### config.mk
export PLATFORM = asap7
export DESIGN_NAME = ram_byte_loader
export DESIGN_NICKNAME = d
export VERILOG_FILES = /design/src/rtl/loader_pkg.sv /design/src/rtl/byte_packer.sv /design/src/rtl/ram_byte_loader.sv
export SDC_FILE = /design/constraint.sdc
export NUM_CORES = 1
export LEC_CHECK = 0
export BUFFER_PORTS_ARGS = -buffer_cell BUFx2_ASAP7_75t_R
export CORE_MARGIN = 1
export CORE_UTILIZATION = 30
export CORNER = BC
export DETAILED_ROUTE_END_ITERATION = 8
export PLACE_DENSITY = 0.56
export SYNTH_ARGS = -nofsm -noshare
export SYNTH_HDL_FRONTEND = slang
export SYNTH_HIERARCHICAL = 1
export SYNTH_MINIMUM_KEEP_SIZE = 0
export SYNTH_SLANG_ARGS = --single-unit
### constraint.sdc
# times in ps, capacitances in fF
create_clock -name CLK -period 287 [get_ports CLK]
set_input_delay 71.75 -clock CLK [delete_from_list [all_inputs] [get_ports CLK]]
set_output_delay 71.75 -clock CLK [all_outputs]
set_load 2 [all_outputs]
### src/rtl/loader_pkg.sv
// rtl/loader_pkg.sv - shared types and constants for the RAM byte loader
package loader_pkg;

  typedef enum logic [1:0] {
    IDLE    = 2'd0,
    COLLECT = 2'd1,
    WRITE   = 2'd2,
    FINISH  = 2'd3
  } state_t;

  localparam int ADDR_W_DEF     = 10;
  localparam int WORD_W         = 32;
  localparam int BYTES_PER_WORD = 4;
  localparam int LANE_W         = $clog2(BYTES_PER_WORD);

  // Little-endian lane insert: lane k occupies bits [8k+7:8k].
  function automatic logic [WORD_W-1:0] lane_insert(
    input logic [WORD_W-1:0] word,
    input logic [LANE_W-1:0] lane,
    input logic [7:0]        data
  );
    logic [WORD_W-1:0] wide;
    wide = {{(WORD_W-8){1'b0}}, data};
    return word | (wide << {lane, 3'b000});
  endfunction

endpackage

### src/rtl/byte_packer.sv
// rtl/byte_packer.sv - lane counter and pack register for little-endian word assembly
module byte_packer
  import loader_pkg::*;
(
  input  logic              CLK,
  input  logic              RST,
  input  logic              clear,
  input  logic              load,
  input  logic [7:0]        data,
  output logic [WORD_W-1:0] word_next,
  output logic              full
);

  logic [LANE_W-1:0] lane;
  logic [WORD_W-1:0] word;

  // word_next is the word as it will look once the incoming byte lands
  assign word_next = lane_insert(word, lane, data);
  assign full      = (lane == LANE_W'(BYTES_PER_WORD - 1));

  always_ff @(posedge CLK or posedge RST) begin
    if (RST) begin
      lane <= '0;
      word <= '0;
    end else if (clear) begin
      lane <= '0;
      word <= '0;
    end else if (load) begin
      lane <= lane + LANE_W'(1);
      word <= word_next;
    end
  end

endmodule

### src/rtl/ram_byte_loader.sv
// rtl/ram_byte_loader.sv - byte stream to 32-bit RAM word loader; optional LOADER_CHECKSUM_EN adds checksum port
module ram_byte_loader #(
  parameter int ADDR_W = loader_pkg::ADDR_W_DEF,
  parameter int WORD_W = loader_pkg::WORD_W
) (
  input  logic              CLK,
  input  logic              RST,
  input  logic              start,
  input  logic [ADDR_W-1:0] base_addr,
  input  logic [ADDR_W+1:0] num_bytes,
  input  logic              byte_valid,
  input  logic [7:0]        byte_data,
  output logic              byte_ready,
  output logic [ADDR_W-1:0] mem_addr,
  output logic [WORD_W-1:0] mem_data,
  output logic              mem_en,
  output logic              busy,
  output logic              done,
`ifdef LOADER_CHECKSUM_EN
  output logic [7:0]        checksum,
`endif
  output logic              wrap
);

  import loader_pkg::*;

  localparam int CNT_W = ADDR_W + 2;

  state_t            state;
  logic [CNT_W-1:0]  remaining;
  logic              accept;
  logic              last_byte;
  logic              pk_clear;
  logic              pk_full;
  logic [WORD_W-1:0] pk_word_next;

  assign accept    = (state == COLLECT) && byte_valid;
  assign last_byte = (remaining == CNT_W'(1));
  assign pk_clear  = (state == WRITE) || ((state == IDLE) && start);

  byte_packer u_packer (
    .CLK       (CLK),
    .RST       (RST),
    .clear     (pk_clear),
    .load      (accept),
    .data      (byte_data),
    .word_next (pk_word_next),
    .full      (pk_full)
  );

  // mem_addr doubles as the running address register
  always_ff @(posedge CLK or posedge RST) begin
    if (RST) begin
      state      <= IDLE;
      remaining  <= '0;
      byte_ready <= 1'b0;
      mem_addr   <= '0;
      mem_data   <= '0;
      mem_en     <= 1'b0;
      busy       <= 1'b0;
      done       <= 1'b0;
      wrap       <= 1'b0;
    end else begin
      case (state)
        IDLE: begin
          if (start) begin
            mem_addr  <= base_addr;
            remaining <= num_bytes;
            wrap      <= 1'b0;
            busy      <= 1'b1;
            if (num_bytes == '0) begin
              state <= FINISH;
              done  <= 1'b1;
            end else begin
              state      <= COLLECT;
              byte_ready <= 1'b1;
            end
          end
        end
        COLLECT: begin
          if (accept) begin
            remaining <= remaining - CNT_W'(1);
            if (pk_full || last_byte) begin
              state      <= WRITE;
              byte_ready <= 1'b0;
              mem_en     <= 1'b1;
              mem_data   <= pk_word_next;
            end
          end
        end
        WRITE: begin
          mem_en   <= 1'b0;
          mem_data <= '0;
          mem_addr <= mem_addr + ADDR_W'(1);
          if (&mem_addr) wrap <= 1'b1;
          if (remaining == '0) begin
            state <= FINISH;
            done  <= 1'b1;
          end else begin
            state      <= COLLECT;
            byte_ready <= 1'b1;
          end
        end
        FINISH: begin
          state <= IDLE;
          done  <= 1'b0;
          busy  <= 1'b0;
        end
        default: state <= IDLE;
      endcase
    end
  end

`ifdef LOADER_CHECKSUM_EN
  always_ff @(posedge CLK or posedge RST) begin
    if (RST)
      checksum <= '0;
    else if ((state == IDLE) && start)
      checksum <= '0;
    else if (accept)
      checksum <= checksum + byte_data;
  end
`endif

endmodule

### asap7_excerpts/config.mk
# Excerpt of asap7/config.mk
# The design's config.mk overrides what is set with ?=.
export DONT_USE_CELLS          = *x1p*_ASAP7* *xp*_ASAP7*
export DONT_USE_CELLS          += SDF* ICG*
export MIN_ROUTING_LAYER       ?= M2
export MIN_CLK_ROUTING_LAYER   ?= M4
export MAX_ROUTING_LAYER       ?= M7
### asap7_excerpts/tech.lef
# Excerpt of asap7/lef/asap7_tech_1x_201209.lef
LAYER M2
  TYPE ROUTING ;
  DIRECTION HORIZONTAL ;
  WIDTH 0.018 ;
  PITCH 0.045 0.036 ;
END M2
LAYER M3
  TYPE ROUTING ;
  DIRECTION VERTICAL ;
  PITCH 0.036 ;
  WIDTH 0.018 ;
END M3
LAYER M4
  TYPE ROUTING ;
  DIRECTION HORIZONTAL ;
  PITCH 0.048 ;
  WIDTH 0.024 ;
END M4
LAYER M5
  TYPE ROUTING ;
  DIRECTION VERTICAL ;
  PITCH 0.048 ;
  WIDTH 0.024 ;
END M5
LAYER M6
  TYPE ROUTING ;
  DIRECTION HORIZONTAL ;
  PITCH 0.064 ;
  WIDTH 0.032 ;
END M6
LAYER M7
  TYPE ROUTING ;
  DIRECTION VERTICAL ;
  PITCH 0.064 ;
  WIDTH 0.032 ;
  TYPE ROUTING ;
  DIRECTION VERTICAL ;
END M7
# Excerpt of asap7/lef/asap7sc7p5t_28_R_1x_220121a.lef
SITE asap7sc7p5t
  CLASS CORE ;
  SIZE 0.054 BY 0.270 ;
END asap7sc7p5t
### asap7_excerpts/setRC.tcl
# Excerpt of asap7/setRC.tcl
# Resistance in kohm and capacitance in fF, per um of wire. Final timing uses extracted values instead.
set_layer_rc -layer M2 -resistance 4.62311E-02 -capacitance 1.84542E-01
set_layer_rc -layer M3 -resistance 3.63251E-02 -capacitance 1.53955E-01
set_layer_rc -layer M4 -resistance 2.03083E-02 -capacitance 1.89434E-01
set_layer_rc -layer M5 -resistance 1.93005E-02 -capacitance 1.71593E-01
set_layer_rc -layer M6 -resistance 1.18619E-02 -capacitance 1.76146E-01
set_layer_rc -layer M7 -resistance 1.25311E-02 -capacitance 1.47030E-01
set_wire_rc -signal -resistance 3.23151E-02 -capacitance 1.73323E-01
set_wire_rc -clock -resistance 5.13971E-02 -capacitance 1.44549E-01
### asap7_excerpts/cells.lib
/* An excerpt, not the whole library; the values are those that the flow read. It holds, for a
   selection of cell families, the type with the most total area after synthesis of the first run.
   Some cells of the worst setup path after layout of the first run are included. Some of that
   path's arcs have their delay table, with only the index points near the path's slews and loads.
   Of an arc's conditions, only those that set its delay on the path are kept. Further tables are
   examples, with their first few index points only. All files have the units and conditions of the
   first. Everything else is left out. */
/* asap7/lib/NLDM/asap7sc7p5t_AO_RVT_FF_nldm_211120.lib.gz */
library (asap7sc7p5t_AO_RVT_FF_nldm_211120) {
  delay_model : table_lookup;
  capacitive_load_unit (1,ff);
  leakage_power_unit : "1pW";
  time_unit : "1ps";
  voltage_unit : "1V";
  input_threshold_pct_fall : 50;
  input_threshold_pct_rise : 50;
  nom_temperature : 0;
  nom_voltage : 0.77;
  output_threshold_pct_fall : 50;
  output_threshold_pct_rise : 50;
  slew_lower_threshold_pct_fall : 10;
  slew_lower_threshold_pct_rise : 10;
  slew_upper_threshold_pct_fall : 90;
  slew_upper_threshold_pct_rise : 90;
  operating_conditions (PVT_0P77V_0C) {
    process : 1;
    temperature : 0;
    voltage : 0.77;
  }
  lu_table_template (delay_template_7x7_x1) {
    variable_1 : input_net_transition;
    variable_2 : total_output_net_capacitance;
  }
  cell (AO21x2_ASAP7_75t_R) {
    area : 0.10206;
    pin (Y) {
      direction : output;
      function : "(A1 * A2) + (B)";
      max_capacitance : 92.16;
      timing () {
        related_pin : "B";
        timing_sense : positive_unate;
        timing_type : combinational;
        when : "(!A1 * A2)";
        cell_rise (delay_template_7x7_x1) {
          index_1 ("10, 20");
          index_2 ("1.44, 2.88");
          values ( \
            "13.3961, 15.6574", \
            "15.9764, 18.2653" \
          );
        }
      }
    }
    pin (A1) {
      direction : input;
      capacitance : 0.619635;
    }
    pin (A2) {
      direction : input;
      capacitance : 0.635558;
    }
    pin (B) {
      direction : input;
      capacitance : 0.635811;
    }
  }
}
/* asap7/lib/NLDM/asap7sc7p5t_INVBUF_RVT_FF_nldm_220122.lib.gz */
library (asap7sc7p5t_INVBUF_RVT_FF_nldm_211120) {
  cell (INVx1_ASAP7_75t_R) {
    area : 0.04374;
    leakage_power () {
      value : 32.6162;
    }
    pin (Y) {
      direction : output;
      function : "!A";
      max_capacitance : 46.08;
    }
    pin (A) {
      direction : input;
      capacitance : 0.683716;
    }
  }
}
/* asap7/lib/NLDM/asap7sc7p5t_OA_RVT_FF_nldm_211120.lib.gz */
library (asap7sc7p5t_OA_RVT_FF_nldm_211120) {
  lu_table_template (delay_template_7x7_x1) {
    variable_1 : input_net_transition;
    variable_2 : total_output_net_capacitance;
  }
  power_lut_template (power_template_7x7_x1) {
    variable_1 : input_transition_time;
    variable_2 : total_output_net_capacitance;
  }
  cell (OA21x2_ASAP7_75t_R) {
    area : 0.10206;
    leakage_power () {
      value : 118.393;
    }
    pin (Y) {
      direction : output;
      function : "(A1 * B) + (A2 * B)";
      max_capacitance : 92.16;
      internal_power () {
        related_pin : "B";
        when : "(!A1 * A2)";
        rise_power (power_template_7x7_x1) {
          index_1 ("5, 10, 20");
          index_2 ("1.44, 2.88, 5.76");
          values ( \
            "0.2211, 0.231332, 0.242734", \
            "0.215092, 0.224645, 0.236653", \
            "0.210249, 0.217085, 0.221296" \
          );
        }
      }
    }
    pin (A1) {
      direction : input;
      capacitance : 0.618357;
    }
    pin (A2) {
      direction : input;
      capacitance : 0.64849;
    }
    pin (B) {
      direction : input;
      capacitance : 0.636321;
    }
  }
  cell (OA22x2_ASAP7_75t_R) {
    area : 0.1458;
    pin (Y) {
      direction : output;
      function : "(A1 * B1) + (A1 * B2) + (A2 * B1) + (A2 * B2)";
      max_capacitance : 92.16;
      timing () {
        related_pin : "A1";
        timing_sense : positive_unate;
        timing_type : combinational;
        when : "(!A2 * B1 * !B2)";
        cell_rise (delay_template_7x7_x1) {
          index_1 ("5, 10, 20");
          index_2 ("23.04, 46.08");
          values ( \
            "46.932, 77.3086", \
            "48.3041, 78.6538", \
            "51.3004, 81.6534" \
          );
        }
      }
    }
    pin (A1) {
      direction : input;
      capacitance : 0.610814;
    }
    pin (A2) {
      direction : input;
      capacitance : 0.649591;
    }
    pin (B1) {
      direction : input;
      capacitance : 0.563203;
    }
    pin (B2) {
      direction : input;
      capacitance : 0.618206;
    }
  }
}
/* asap7/lib/NLDM/asap7sc7p5t_SIMPLE_RVT_FF_nldm_211120.lib.gz */
library (asap7sc7p5t_SIMPLE_RVT_FF_nldm_250407) {
  lu_table_template (delay_template_7x7) {
    variable_1 : input_net_transition;
    variable_2 : total_output_net_capacitance;
  }
  cell (AND3x1_ASAP7_75t_R) {
    area : 0.08748;
    cell_leakage_power : 64.4823;
    leakage_power () {
      value : 64.4823;
    }
    pin (Y) {
      direction : output;
      function : "(A * B * C)";
      max_capacitance : 46.08;
      timing () {
        related_pin : "C";
        timing_sense : positive_unate;
        timing_type : combinational;
        cell_rise (delay_template_7x7) {
          index_1 ("40, 80, 160, 320");
          index_2 ("0.72, 1.44");
          values ( \
            "20.7297, 23.4116", \
            "23.4045, 26.1564", \
            "27.0181, 29.9648", \
            "31.4445, 34.7351" \
          );
        }
      }
    }
    pin (A) {
      direction : input;
      capacitance : 0.653322;
    }
    pin (B) {
      direction : input;
      capacitance : 0.612447;
    }
    pin (C) {
      direction : input;
      capacitance : 0.645417;
    }
  }
  cell (AND4x2_ASAP7_75t_R) {
    area : 0.11664;
    pin (Y) {
      direction : output;
      function : "(A * B * C * D)";
      max_capacitance : 92.16;
      timing () {
        related_pin : "B";
        timing_sense : positive_unate;
        timing_type : combinational;
        cell_rise (delay_template_7x7) {
          index_1 ("40, 80, 160");
          index_2 ("1.44, 2.88, 5.76");
          values ( \
            "31.7898, 35.1173, 40.4947", \
            "37.4246, 40.7826, 46.2263", \
            "45.8357, 49.3269, 54.8835" \
          );
        }
      }
    }
    pin (A) {
      direction : input;
      capacitance : 0.656848;
    }
    pin (B) {
      direction : input;
      capacitance : 0.613642;
    }
    pin (C) {
      direction : input;
      capacitance : 0.611367;
    }
    pin (D) {
      direction : input;
      capacitance : 0.629098;
    }
  }
}
/* asap7/lib/NLDM/asap7sc7p5t_SEQ_RVT_FF_nldm_220123.lib */
library (asap7sc7p5t_SEQ_RVT_FF_nldm_220123) {
  lu_table_template (delay_template_7x7) {
    variable_1 : input_net_transition;
    variable_2 : total_output_net_capacitance;
  }
  power_lut_template (passive_power_template_7x1) {
    variable_1 : input_transition_time;
  }
  cell (DFFASRHQNx1_ASAP7_75t_R) {
    area : 0.37908;
    leakage_power () {
      value : 190.671;
    }
    pin (QN) {
      direction : output;
      function : "IQN";
      max_capacitance : 46.08;
      timing () {
        related_pin : "CLK";
        timing_sense : non_unate;
        timing_type : rising_edge;
        cell_rise (delay_template_7x7) {
          index_1 ("20, 40, 80");
          index_2 ("5.76, 11.52");
          values ( \
            "60.2201, 76.7139", \
            "64.1477, 80.6348", \
            "69.2883, 85.7843" \
          );
        }
      }
    }
    pin (CLK) {
      direction : input;
      capacitance : 0.503152;
      internal_power () {
        when : "(!D * !RESETN * !SETN * !QN)";
        rise_power (passive_power_template_7x1) {
          index_1 ("5, 10");
          values ( \
            "0.3345, 0.32966" \
          );
        }
      }
    }
    pin (D) {
      direction : input;
      capacitance : 0.623429;
    }
    pin (RESETN) {
      direction : input;
      capacitance : 0.802909;
    }
    pin (SETN) {
      direction : input;
      capacitance : 1.16446;
    }
    ff (IQN,IQNN) {
      clear : "!SETN";
      clocked_on : "CLK";
      next_state : "!D";
      preset : "!RESETN";
    }
  }
}
# ---- Word level (Yosys, flattened, before mapping)
# Cells that the tools add are included.
dict set report totals {
  ff_bits 95
  latchBits 0
  ramBits 0
  mem_bits_ro 0
  out_inout_bits 47
  elab_cells 88
  mem_count 0
}
dict set report classes {
  addsub 3
  mul 0
  n_div 0
  magnitude_cmp 0
  n_eq_ne 13
  shifts 1
  n_mux 36
  n_bitwise 1
  n_reduce_logical 23
}
# operator count
set op_table {}
lappend op_table {{two-way mux 32 bit} 4}
lappend op_table {{one-hot mux 32 bit (2 select lines)} 1}
lappend op_table {{OR 32 bit} 1}
lappend op_table {{<< shifter 8 x 5 -> 32 bit} 1}
lappend op_table {{logical NOT 12 bit} 2}
lappend op_table {{two-way mux 12 bit} 2}
lappend op_table {{one-hot mux 12 bit (2 select lines)} 1}
lappend op_table {{one-hot mux 10 bit (2 select lines)} 1}
lappend op_table {{two-way mux 2 bit} 7}
lappend op_table {{two-way mux 1 bit} 13}
lappend op_table {{equality test 12 x 1 -> 1 bit (second input constant)} 1}
lappend op_table {{AND reduction 3 bit} 4}
lappend op_table {{subtractor 12 x 1 -> 12 bit (second input constant)} 1}
lappend op_table {{adder 10 x 1 -> 10 bit (second input constant)} 1}
lappend op_table {{two-way mux 10 bit} 1}
lappend op_table {{AND reduction 10 bit} 1}
lappend op_table {{nonzero test 2 bit} 5}
lappend op_table {{inequality test 2 x 1 -> 1 bit (second input constant)} 4}
lappend op_table {{inequality test 2 bit (second input constant)} 4}
lappend op_table {{one-hot mux 2 bit (4 select lines)} 1}
lappend op_table {{equality test 2 bit (second input constant)} 3}
lappend op_table {{one-hot mux 1 bit (2 select lines)} 3}
lappend op_table {{one-hot mux 1 bit (3 select lines)} 2}
lappend op_table {{AND reduction 6 bit} 1}
lappend op_table {{other kinds (8)} 12}

# ---- Depth between registers and ports, before layout
# Gate-level depths: netlist of the first run.
dict set report logic_depth {
  word_depth 5
  mapped_depth 7
  ltp_nobuf 6
}

# ---- Cells and area by module
# Netlist of the first run, hierarchy kept.
# module instances cells_each area_each_um2
set modules_own_cells {}
lappend modules_own_cells {ram_byte_loader 1 347 49.047}
lappend modules_own_cells {byte_packer 1 199 27.731}

# ---- Least setup slack after synthesis of the first run
# OpenSTA, ideal clock, no wires.
dict set report synth_path {
  path_kind {register -> register}
  startpoint {register state[0]}
  endpoint {register u_packer.word[0]}
  setup_time_ps 14.7
  t_arrival_ps 191.3
  required_ps 272.3
  path_slack_ps 81.1
  stages_incl_launch_ff 8
  path_buffers 2
  path_cell_list {DFFASRHQNx1 > INVx1 > BUFx2 > AO21x1 > INVx1 > INVx1 > BUFx2 > OA21x2}
}
dict set report synth_via {
  elab_chain_cells 4
}
# item line
set synth_rtl {}
lappend synth_rtl {{from (decl)} ram_byte_loader.sv:29} ;# state_t state;
lappend synth_rtl {{from (signal assigned)} ram_byte_loader.sv:54} ;# state <= IDLE;
lappend synth_rtl {{from (signal assigned)} ram_byte_loader.sv:72} ;# state <= FINISH;
lappend synth_rtl {{from (signal assigned)} ram_byte_loader.sv:75} ;# state <= COLLECT;
lappend synth_rtl {{logical NOT 2 bit} ram_byte_loader.sv:39} ;# assign pk_clear = (state == WRITE) || ((state == IDLE) && start);
lappend synth_rtl {{logical AND 1 bit} ram_byte_loader.sv:39}
lappend synth_rtl {{logical OR 1 bit (*)} ram_byte_loader.sv:39}
lappend synth_rtl {{via pk_clear} ram_byte_loader.sv:33} ;# logic pk_clear;
lappend synth_rtl {{two-way mux 32 bit / nonzero test 2 bit (equally long branches)} n/a}
lappend synth_rtl {{to (signal assigned)} byte_packer.sv:30} ;# word <= word_next;
lappend synth_rtl {{to (decl)} byte_packer.sv:15} ;# logic [WORD_W-1:0] word;
# The timed path passes the listed nets; every way through them passes the cells marked *.
# A chain may end at the register's enable or synchronous reset.

# ---- Worst setup path after layout of the first run
dict set report layout_path {
  startpoint {register remaining[8]}
  endpoint {register mem_data[20]}
}
dict set report layout_via {
  elab_chain_cells 4
}
# item line
set layout_rtl {}
lappend layout_rtl {{from (decl)} ram_byte_loader.sv:30} ;# logic [CNT_W-1:0] remaining;
lappend layout_rtl {{from (signal assigned)} ram_byte_loader.sv:68} ;# remaining <= num_bytes;
lappend layout_rtl {{from (signal assigned)} ram_byte_loader.sv:82} ;# remaining <= remaining - CNT_W'(1);
lappend layout_rtl {{equality test 12 x 1 -> 1 bit} ram_byte_loader.sv:38} ;# assign last_byte = (remaining == CNT_W'(1));
lappend layout_rtl {{logical OR 1 bit} ram_byte_loader.sv:83} ;# if (pk_full || last_byte) begin
lappend layout_rtl {{inequality test 2 x 1 -> 1 bit (no source line)} n/a}
lappend layout_rtl {{AND reduction 3 bit (no source line)} n/a}
lappend layout_rtl {{to (signal assigned)} ram_byte_loader.sv:87} ;# mem_data <= pk_word_next;
lappend layout_rtl {{to (decl)} ram_byte_loader.sv:15} ;# output logic [WORD_W-1:0] mem_data,
# Every way passes these cells.

# ---- Cells and area after synthesis of the first run, for the excerpt's cell types
# lib_cell count total_area_um2
set synth_cells_by_type {}
lappend synth_cells_by_type {DFFASRHQNx1 95 36.013}
lappend synth_cells_by_type {OA21x2 41 4.184}
lappend synth_cells_by_type {INVx1 92 4.024}
lappend synth_cells_by_type {AND3x1 43 3.762}
lappend synth_cells_by_type {AO21x2 29 2.960}
lappend synth_cells_by_type {OA22x2 3 0.437}
lappend synth_cells_by_type {AND4x2 2 0.233}
lappend synth_cells_by_type {{other types (35)} 241 25.165}
lappend synth_cells_by_type {total 546 76.778}

# ---- Cell delays on the worst setup path of the routed design of the first run
# Extracted parasitics: loads include the wires, and delays are computed at the effective capacitance, not at the whole load.
dict set report layout_path_start {
  path_kind {register -> register}
  launch_clock_arrival_ps 49.1
}
# lib_cell arc edges wire_delay_in_ps input_transition_ps fanout output_load_fF arc_delay_ps
set layout_path_arcs {}
lappend layout_path_arcs {DFFASRHQNx1 CLK->QN rise->rise 0.0 21.2 7 6.25 61.6}
lappend layout_path_arcs {AND4x2 B->Y rise->rise 0.7 47.9 3 3.20 36.7}
lappend layout_path_arcs {AND5x2 D->Y rise->rise 0.3 18.2 3 3.49 34.3}
lappend layout_path_arcs {OA22x2 A1->Y rise->rise 0.4 18.7 33 27.81 52.5}
lappend layout_path_arcs {AND3x1 C->Y rise->rise 11.6 98.8 1 0.83 24.7}
lappend layout_path_arcs {AO21x2 B->Y rise->rise 0.1 10.9 1 0.67 12.4}
dict set report layout_path_end {
  t_arrival_ps 284.3
  required_ps 323.6
  path_slack_ps 39.3
}

==> results of run 1 <==
-- power breakdown --
part / total (W) / internal [W] / switching (W)
registers: 0.000911 / 0.000766 / 0.000145
clock network: 0.000312 / 0.000138 / 0.000174
logic: 0.00131 / 0.000612 / 0.000703
-- cells in the mapped netlist (all sizes together) --
master / n
OAI22: 9
OAI21: 13
AO221: 2
OA211: 4
OR5: 2
NAND2: 20
TIEHI: 2
NAND3: 1
XNOR2: 1
AOI211: 1
AO22: 4
AND5: 1
NOR2: 6
OR2: 4
OR4: 7
DFFASRHQN: 95
AO21: 69
OA21: 41
OA22: 3
AOI22: 3
AND2: 14
INV: 95
AND3: 44
AOI221: 1
AO32: 6
AND4: 28
AOI21: 16
BUF: 35
OR3: 19
-- cell type report --
type | count | share of cell area
Timing Repair Buffer | 99 | 0.08416
Clock inverter | 3 | 0.003087
Sequential cell | 95 | 0.4013
Inverter | 95 | 0.04793
Tie cell | 95 | 0.04630
Tap cell | 116 | 0.03769
Multi-Input combinational cell | 319 | 0.3625
Clock buffer | 13 | 0.01706
-- how the worst min path moves through the flow --
stage                          to  depth (start not counted)
global route         mem_data[31]                          2
finish               mem_data[17]                          2
floorplan           remaining[11]                          1
CTS                  mem_data[24]                          2
detailed placement  remaining[11]                          1
global placement    remaining[11]                          1
-- sequential cells by signal (all words and copies together), names as in the netlist --
register and count:
mem_addr 10, byte_ready 1, mem_data 32, state 2, done 1, u_packer/lane 2, u_packer/word 32, busy 1
wrap 1, mem_en 1, remaining 12
-- through the flow --
step / area [um^2] / total power, W
2_1_floorplan: 80.85 / 0.002068
5_1_grt: 89.74 / 0.002644
6_report: 89.74 / 0.002538
4_1_cts: 89.74 / 0.002558
3_5_place_dp: 87.93 / 0.002249
3_3_place_gp: 87.93 / 0.002247
-- critical path, stage by stage, from the launching register on --
cell and delay (ps):
DFFASRHQNx1 62, AND4x2 37, AND5x2 34, OA22x2 52, AND3x1 25, AO21x2 12
-- per-layer routing --
layer  GRT usage  wire length (um)  share of wire
M5       0.01312                28          0.016
M6             0                 0              0
M4       0.02308               147          0.085
M3        0.1249               831           0.48
M2        0.1604               717           0.42
M7             0                 0              0
-- cell families after synthesis --
family	after synthesis
compound gates	172
other cells	2
xor+xnor	1
simple gates	146
flops	95
buf+inv	130
==> results.json, run 1 <==
{
  "status": "finished clean",
  "syn_area_per_cell_um2": 0.1406,
  "report.final.slew_viol_count": 0,
  "timing.rr.start": "remaining[8]",
  "holdBufCountCts": 0,
  "hold_class": "input port to async pin",
  "startpoint": "remaining[8]",
  "endpoint": "mem_data[20]",
  "postLayoutSetupSlackWorst_ps": 39.32,
  "rsz0062_at_grt": "no",
  "die_w_um": 18.00,
  "track_usage": 0.06540,
  "finalCritPeriodShare": 0.8630,
  "grt_pass1_vias": 5045,
  "synth_compound_area_frac": 0.2419,
  "ys_top_cells_by_area": "DFFASRHQNx1 (47%), OA21x2 (5.5%), INVx1 (5.2%)",
  "clk_latency_ps": 50,
  "clock_path_buffers": 2,
  "synth_fa_ha_area_frac": 0,
  "ys_seq_elements": 95,
  "cts_buffers": 9,
  "worst_slew_pin_slew_ps": 115.5,
  "drtAntennaViolNets": 0,
  "fin_nets": 748,
  "p_leak_nw": 41.57,
  "worstReg2RegEnd": "mem_data[20]",
  "max_slew_margin": 0.6390,
  "finalHoldViolCount": 0,
  "start_kind": "flip-flop",
  "cts.sinks": 95,
  "final_cell_mix": "DFFASRHQNx1 (95), TIEHIx1 (95), INVx1 (91)",
  "cts_root_buf": "BUFx4",
  "cts_resized": 0,
  "multi_input_area_um2": 32.53,
  "powerDensity_nw_per_um2": 28290,
  "ir_drop_uv": 6454,
  "nFillCells": 1291,
  "gp_congestion": 0.5420,
  "reg2reg_depth": 5,
  "synth_comb_area_leader": "compound AO/OA/AOI/OAI gates",
  "skew_ps": 4.071,
  "wl_um": 1725,
  "min_period_ps": 247.7,
  "start_util": 0.3078,
  "overflow": 0,
  "synth_warnings": 33,
  "firstDrtPassIters": 4,
  "drive_gt1_frac": 0.3088,
  "drt_iter0_markers": 131,
  "regArea_um2": 36.01,
  "syn-cell-area_um2": 76.78,
  "rrSetupSlack_ps": 39,
  "cp_data_arrival_time_ps": 284,
  "fmax_mhz": 4037,
  "drv_cap": 0,
  "crit_path_end_kind": "flip-flop",
  "cp_max_fo": 33,
  "setup_violations": 0,
  "layoutNonFillerInstCount": 835,
  "critPathRequiredTime_ps": 324,
  "dp_slack_ps": 47.09,
  "grt_pass1_wl_um": 2700,
  "htreeDepth": 3,
  "yosysSeqAreaShare": 0.4690,
  "yosys.cell_types.count": 42,
  "clk_pin_slew_ps": 26,
  "holdWs_ps": 32.18,
  "vias": 5619,
  "syn-instance-count": 546,
  "fin_tns_setup_ps": 0,
  "via_per_inst": 6.729,
  "dieArea_um2": 323.9,
  "synth-xor-area-share": 0.002089,
  "tritoncts": "done",
  "hpwlAfterDp_um": 1235,
  "io_pins": 81,
  "final_util": 0.3597,
  "post-synth-top-area-cell": "DFFASRHQNx1",
  "route.detailed.drc": 0,
  "diodes": 0,
  "path_class": "flip-flop to flip-flop",
  "core_um2": 249.5,
  "synth_top_area_frac": 0.4690,
  "syn_to_final_growth_pct": 16.88,
  "wl_per_cell_um": 2.066,
  "cts_setup_buffers": 0,
  "dieHeight_um": 18.00,
  "num_rows": 58,
  "port_buffers": 80,
  "placed_cells": 819,
  "grt_max_degree": 34,
  "synthSimpleGateAreaFrac": 0.1796
}
No activity file was read; power rests on OpenSTA's default activity.
==> inputs of run 2 (changes only) <==
- CORE_MARGIN: 1 -> 2
- SLEW_MARGIN: unset -> 0
==> results.json, run 2 (synthesis gave the netlist of run 1 again) <==
{
  "status": "finished clean",
  "clk_pin_slew_ps": 20,
  "skew_ps": 2.970,
  "clk_latency_ps": 49,
  "drive_gt1_frac": 0.3029,
  "port_buffers": 80,
  "swShare": 0.3971,
  "cp_data_arrival_time_ps": 284,
  "holdBufCountCts": 0,
  "num_rows": 58,
  "fin_tns_setup_ps": 0,
  "cts_resized": 0,
  "dieArea_um2": 399.9,
  "via_per_inst": 6.683,
  "finalCritPeriodShare": 0.8621,
  "drt_iter0_markers": 136,
  "cts.sinks": 95,
  "hpwlAfterDp_um": 1307,
  "regArea_um2": 36.01,
  "wl_um": 1782,
  "path_class": "flip-flop to flip-flop",
  "placed_area_um2": 87.55,
  "critPathRequiredTime_ps": 323,
  "final_cell_area_um2": 89.51,
  "p_switching_w": 0.001012,
  "htreeDepth": 3,
  "setup_violations": 0,
  "track_usage": 0.05279,
  "core_um2": 249.5,
  "clock_path_buffers": 2,
  "io_pins": 81,
  "nFillCells": 1266,
  "worst_slew_pin_slew_ps": 125.3,
  "fin_nets": 743,
  "cp_max_fo": 33,
  "start_util": 0.3078,
  "multi_input_area_um2": 32.53,
  "vias": 5540,
  "ir_drop_uv": 7612,
  "final_cell_mix": "DFFASRHQNx1 (95), TIEHIx1 (95), INVx1 (91)",
  "finalHoldViolCount": 0,
  "powerDensity_nw_per_um2": 28460,
  "power_frac_clock": 0.129,
  "p_int_w": 0.001536,
  "grt_pass1_vias": 4882,
  "p_leak_nw": 41.45,
  "rsz0062_at_grt": "no",
  "cts_setup_buffers": 0,
  "die_w_um": 20.00,
  "drv_cap": 0,
  "cts_root_buf": "BUFx4",
  "p_seq_frac": 0.358,
  "grt_pass1_wl_um": 2738,
  "dieHeight_um": 20.00,
  "diodes": 0,
  "drtAntennaViolNets": 0,
  "fmax_mhz": 4042,
  "grt_max_degree": 35,
  "min_period_ps": 247.4,
  "combPwrFrac": 0.513,
  "hold_class": "input port to flip-flop",
  "final_util": 0.3588,
  "top_regs": "mem_data (32), u_packer/word (32), remaining (12)",
  "report.final.slew_viol_count": 0,
  "overflow": 0,
  "crit_path_end_kind": "flip-flop",
  "wl_per_cell_um": 2.150,
  "power_w": 0.002547,
  "gp_congestion": 0.5252,
  "route.detailed.drc": 0,
  "cts_buffers": 9,
  "max_slew_margin": 0.6086,
  "start_kind": "flip-flop",
  "firstDrtPassIters": 2,
  "syn_to_final_growth_pct": 16.58,
  "tritoncts": "done"
}
-- run 2: changes by cell type in the layout (fill, tap and decap cells not counted), sizes merged --
cell | previous run | this run
INV | 98 | 96
BUF | 112 | 108
-- run 2: critical path, cell delays in order (launching register included) --
cell	delay, ps
DFFASRHQNx1	62
AND4x2	37
AND5x2	34
OA22x2	51
AND3x1	24
AO21x2	12
-- run 2: layout make-up --
cell class / count / area share
clock buffer: 14 / 0.02069
clock inverter: 1 / 0.001140
inverter: 95 / 0.04805
multi-input combinational: 319 / 0.3634
sequential: 95 / 0.4023
tap: 116 / 0.03779
tie: 95 / 0.04642
timing repair buffer: 94 / 0.08014
-- run 2: worst paths after layout --
path | from | end | slack, ps | depth (start not counted)
worst max-delay path | remaining[8] | mem_data[0] | 40 | 5
worst min-delay path | num_bytes[8] | remaining[8] | 36 | 3
worst max register to register | remaining[8] | mem_data[0] | 40 | 5
worst min register to register | remaining[11] | remaining[11] | 38 | 1
max in group asynchronous | RST | mem_data[11] | 176 | 3
min in group asynchronous | RST | mem_data[23] | 42 | 2
-- run 2: power groups by stage --
stage	Sequential [W]	Combinational, W	Clock [W]
floorplan	0.000910	0.00116	0
global placement	0.000927	0.00132	0
detailed placement	0.000927	0.00132	0
CTS	0.000913	0.00132	0.000336
global route	0.000926	0.00138	0.000348
finish	0.000912	0.00131	0.000329
-- run 2: routing by layer --
layer,wire (um),track usage,vias up
M2,754,0.1271,3134
M5,30,0.009825,0
M4,174,0.02335,35
M6,0,0,0
M1,-,-,2096
M3,823,0.09807,275
M7,0,0,-
-- run 2: through the flow --
step                      setup WS [ps]  std cells  hold WS (ps)
final                             39.59        829         35.96
after global routing              32.13        829         32.51
after CTS                         43.86        829         33.68
after detailed placement          48.43        814         37.77
after global placement            48.86        814         38.72
after floorplan                   81.07        639         36.38
==> inputs of run 3 (changes only) <==
- RECOVER_POWER: unset -> 25
==> results.json, run 3 (synthesis gave the netlist of run 1 again) <==
{
  "drive_gt1_frac": 0.3015,
  "wl_um": 1782,
  "num_rows": 58,
  "worst_slew_pin_slew_ps": 229.5,
  "ir_drop_uv": 7614,
  "setup_violations": 0,
  "die_w_um": 20.00,
  "finalCritPeriodShare": 0.8621,
  "max_slew_margin": 0.2830,
  "drt_iter0_markers": 135,
  "overflow": 0,
  "drv_cap": 0,
  "syn_to_final_growth_pct": 16.54,
  "critPathRequiredTime_ps": 323,
  "cp_data_arrival_time_ps": 284,
  "start_util": 0.3078,
  "fin_nets": 743,
  "nFillCells": 1268,
  "startpoint": "remaining[8]",
  "timing.rr.start": "remaining[8]",
  "cp_max_fo": 33,
  "p_leak_nw": 41.41,
  "io_pins": 81,
  "fmax_mhz": 4042,
  "start_kind": "flip-flop",
  "min_from": "num_bytes[8]",
  "track_usage": 0.05279,
  "min_period_ps": 247.4,
  "route.detailed.drc": 0,
  "dieHeight_um": 20.00,
  "crit_path_end_kind": "flip-flop",
  "gp_congestion": 0.5252,
  "clk_latency_ps": 49,
  "skew_ps": 2.970,
  "port_buffers": 80,
  "finalHoldViolCount": 0,
  "grt_max_degree": 35,
  "cts_resized": 0,
  "final_cell_mix": "DFFASRHQNx1 (95), TIEHIx1 (95), INVx1 (92)",
  "via_per_inst": 6.684,
  "fin_tns_setup_ps": 0,
  "cts_buffers": 9,
  "firstDrtPassIters": 2,
  "core_um2": 249.5,
  "cts_setup_buffers": 0,
  "dieArea_um2": 399.9,
  "layoutNonFillerInstCount": 829,
  "wl_per_cell_um": 2.150,
  "path_class": "flip-flop to flip-flop",
  "htreeDepth": 3,
  "final_cell_area_um2": 89.48,
  "worstReg2RegEnd": "mem_data[0]",
  "grt_pass1_wl_um": 2738,
  "hold_class": "input port to flip-flop",
  "drtAntennaViolNets": 0,
  "rsz0062_at_grt": "no",
  "powerDensity_nw_per_um2": 28470,
  "power_w": 0.002548,
  "reg2reg_depth": 5,
  "rrSetupSlack_ps": 40,
  "report.final.slew_viol_count": 0,
  "grt_pass1_vias": 4882,
  "placed_cells": 814,
  "status": "finished clean",
  "hpwlAfterDp_um": 1307,
  "endpoint": "mem_data[0]",
  "holdBufCountCts": 0,
  "tritoncts": "done",
  "clk_pin_slew_ps": 20,
  "top_regs": "mem_data (32), u_packer/word (32), remaining (12)",
  "diodes": 0,
  "placed_area_um2": 87.55,
  "cts_root_buf": "BUFx4",
  "cts.sinks": 95,
  "vias": 5541,
  "clock_path_buffers": 2
}
## run 3: routing by layer
| metal | global-route usage | routed length [um] | share of wire | vias up |
|---|---|---|---|---|
| M1 | - | - | - | 2096 |
| M2 | 0.1271 | 754 | 0.42 | 3135 |
| M3 | 0.09807 | 823 | 0.46 | 275 |
| M4 | 0.02335 | 174 | 0.098 | 35 |
| M5 | 0.009825 | 30 | 0.017 | 0 |
| M6 | 0 | 0 | 0 | 0 |
| M7 | 0 | 0 | 0 | - |
## run 3: how the worst min path moves through the flow
stage / slack, ps / endpoint / depth (start not counted)
floorplan: 36 / remaining[11] / 1
global placement: 39 / remaining[11] / 1
detailed placement: 38 / remaining[11] / 1
CTS: 34 / remaining[8] / 3
global route: 33 / remaining[8] / 3
finish: 36 / remaining[8] / 3
## run 3: worst max-delay path: stages, from the launching register on
cell	delay (ps)
DFFASRHQNx1	62
AND4x2	37
AND5x2	34
OA22x2	51
AND3x1	24
AO21x2	12
## run 3: through the flow
step | util | worst slack (ps) | hold WS [ps]
2_1_floorplan | - | 81.07 | 36.38
3_3_place_gp | 0.3510 | 48.86 | 38.72
3_5_place_dp | 0.3510 | 48.43 | 37.77
4_1_cts | 0.3588 | 43.86 | 33.68
5_1_grt | 0.3587 | 32.13 | 32.51
6_report | 0.3587 | 39.59 | 35.96
## run 3: final cells by class
cell class | instances | area [um^2] | area share
sequential | 95 | 36.01 | 0.4025
tie | 95 | 4.155 | 0.04644
timing repair buffer | 94 | 7.159 | 0.08001
clock inverter | 1 | 0.1021 | 0.001141
tap | 116 | 3.383 | 0.03780
multi-input combinational | 319 | 32.53 | 0.3635
clock buffer | 14 | 1.852 | 0.02069
inverter | 95 | 4.287 | 0.04791
## run 3: report_power, final
part           internal, W  switching, W  leakage (nW)  total, W
Sequential        0.000767      0.000146          10.5  0.000913
Clock             0.000164      0.000165          1.60  0.000329
Combinational     0.000606      0.000700          29.3   0.00131
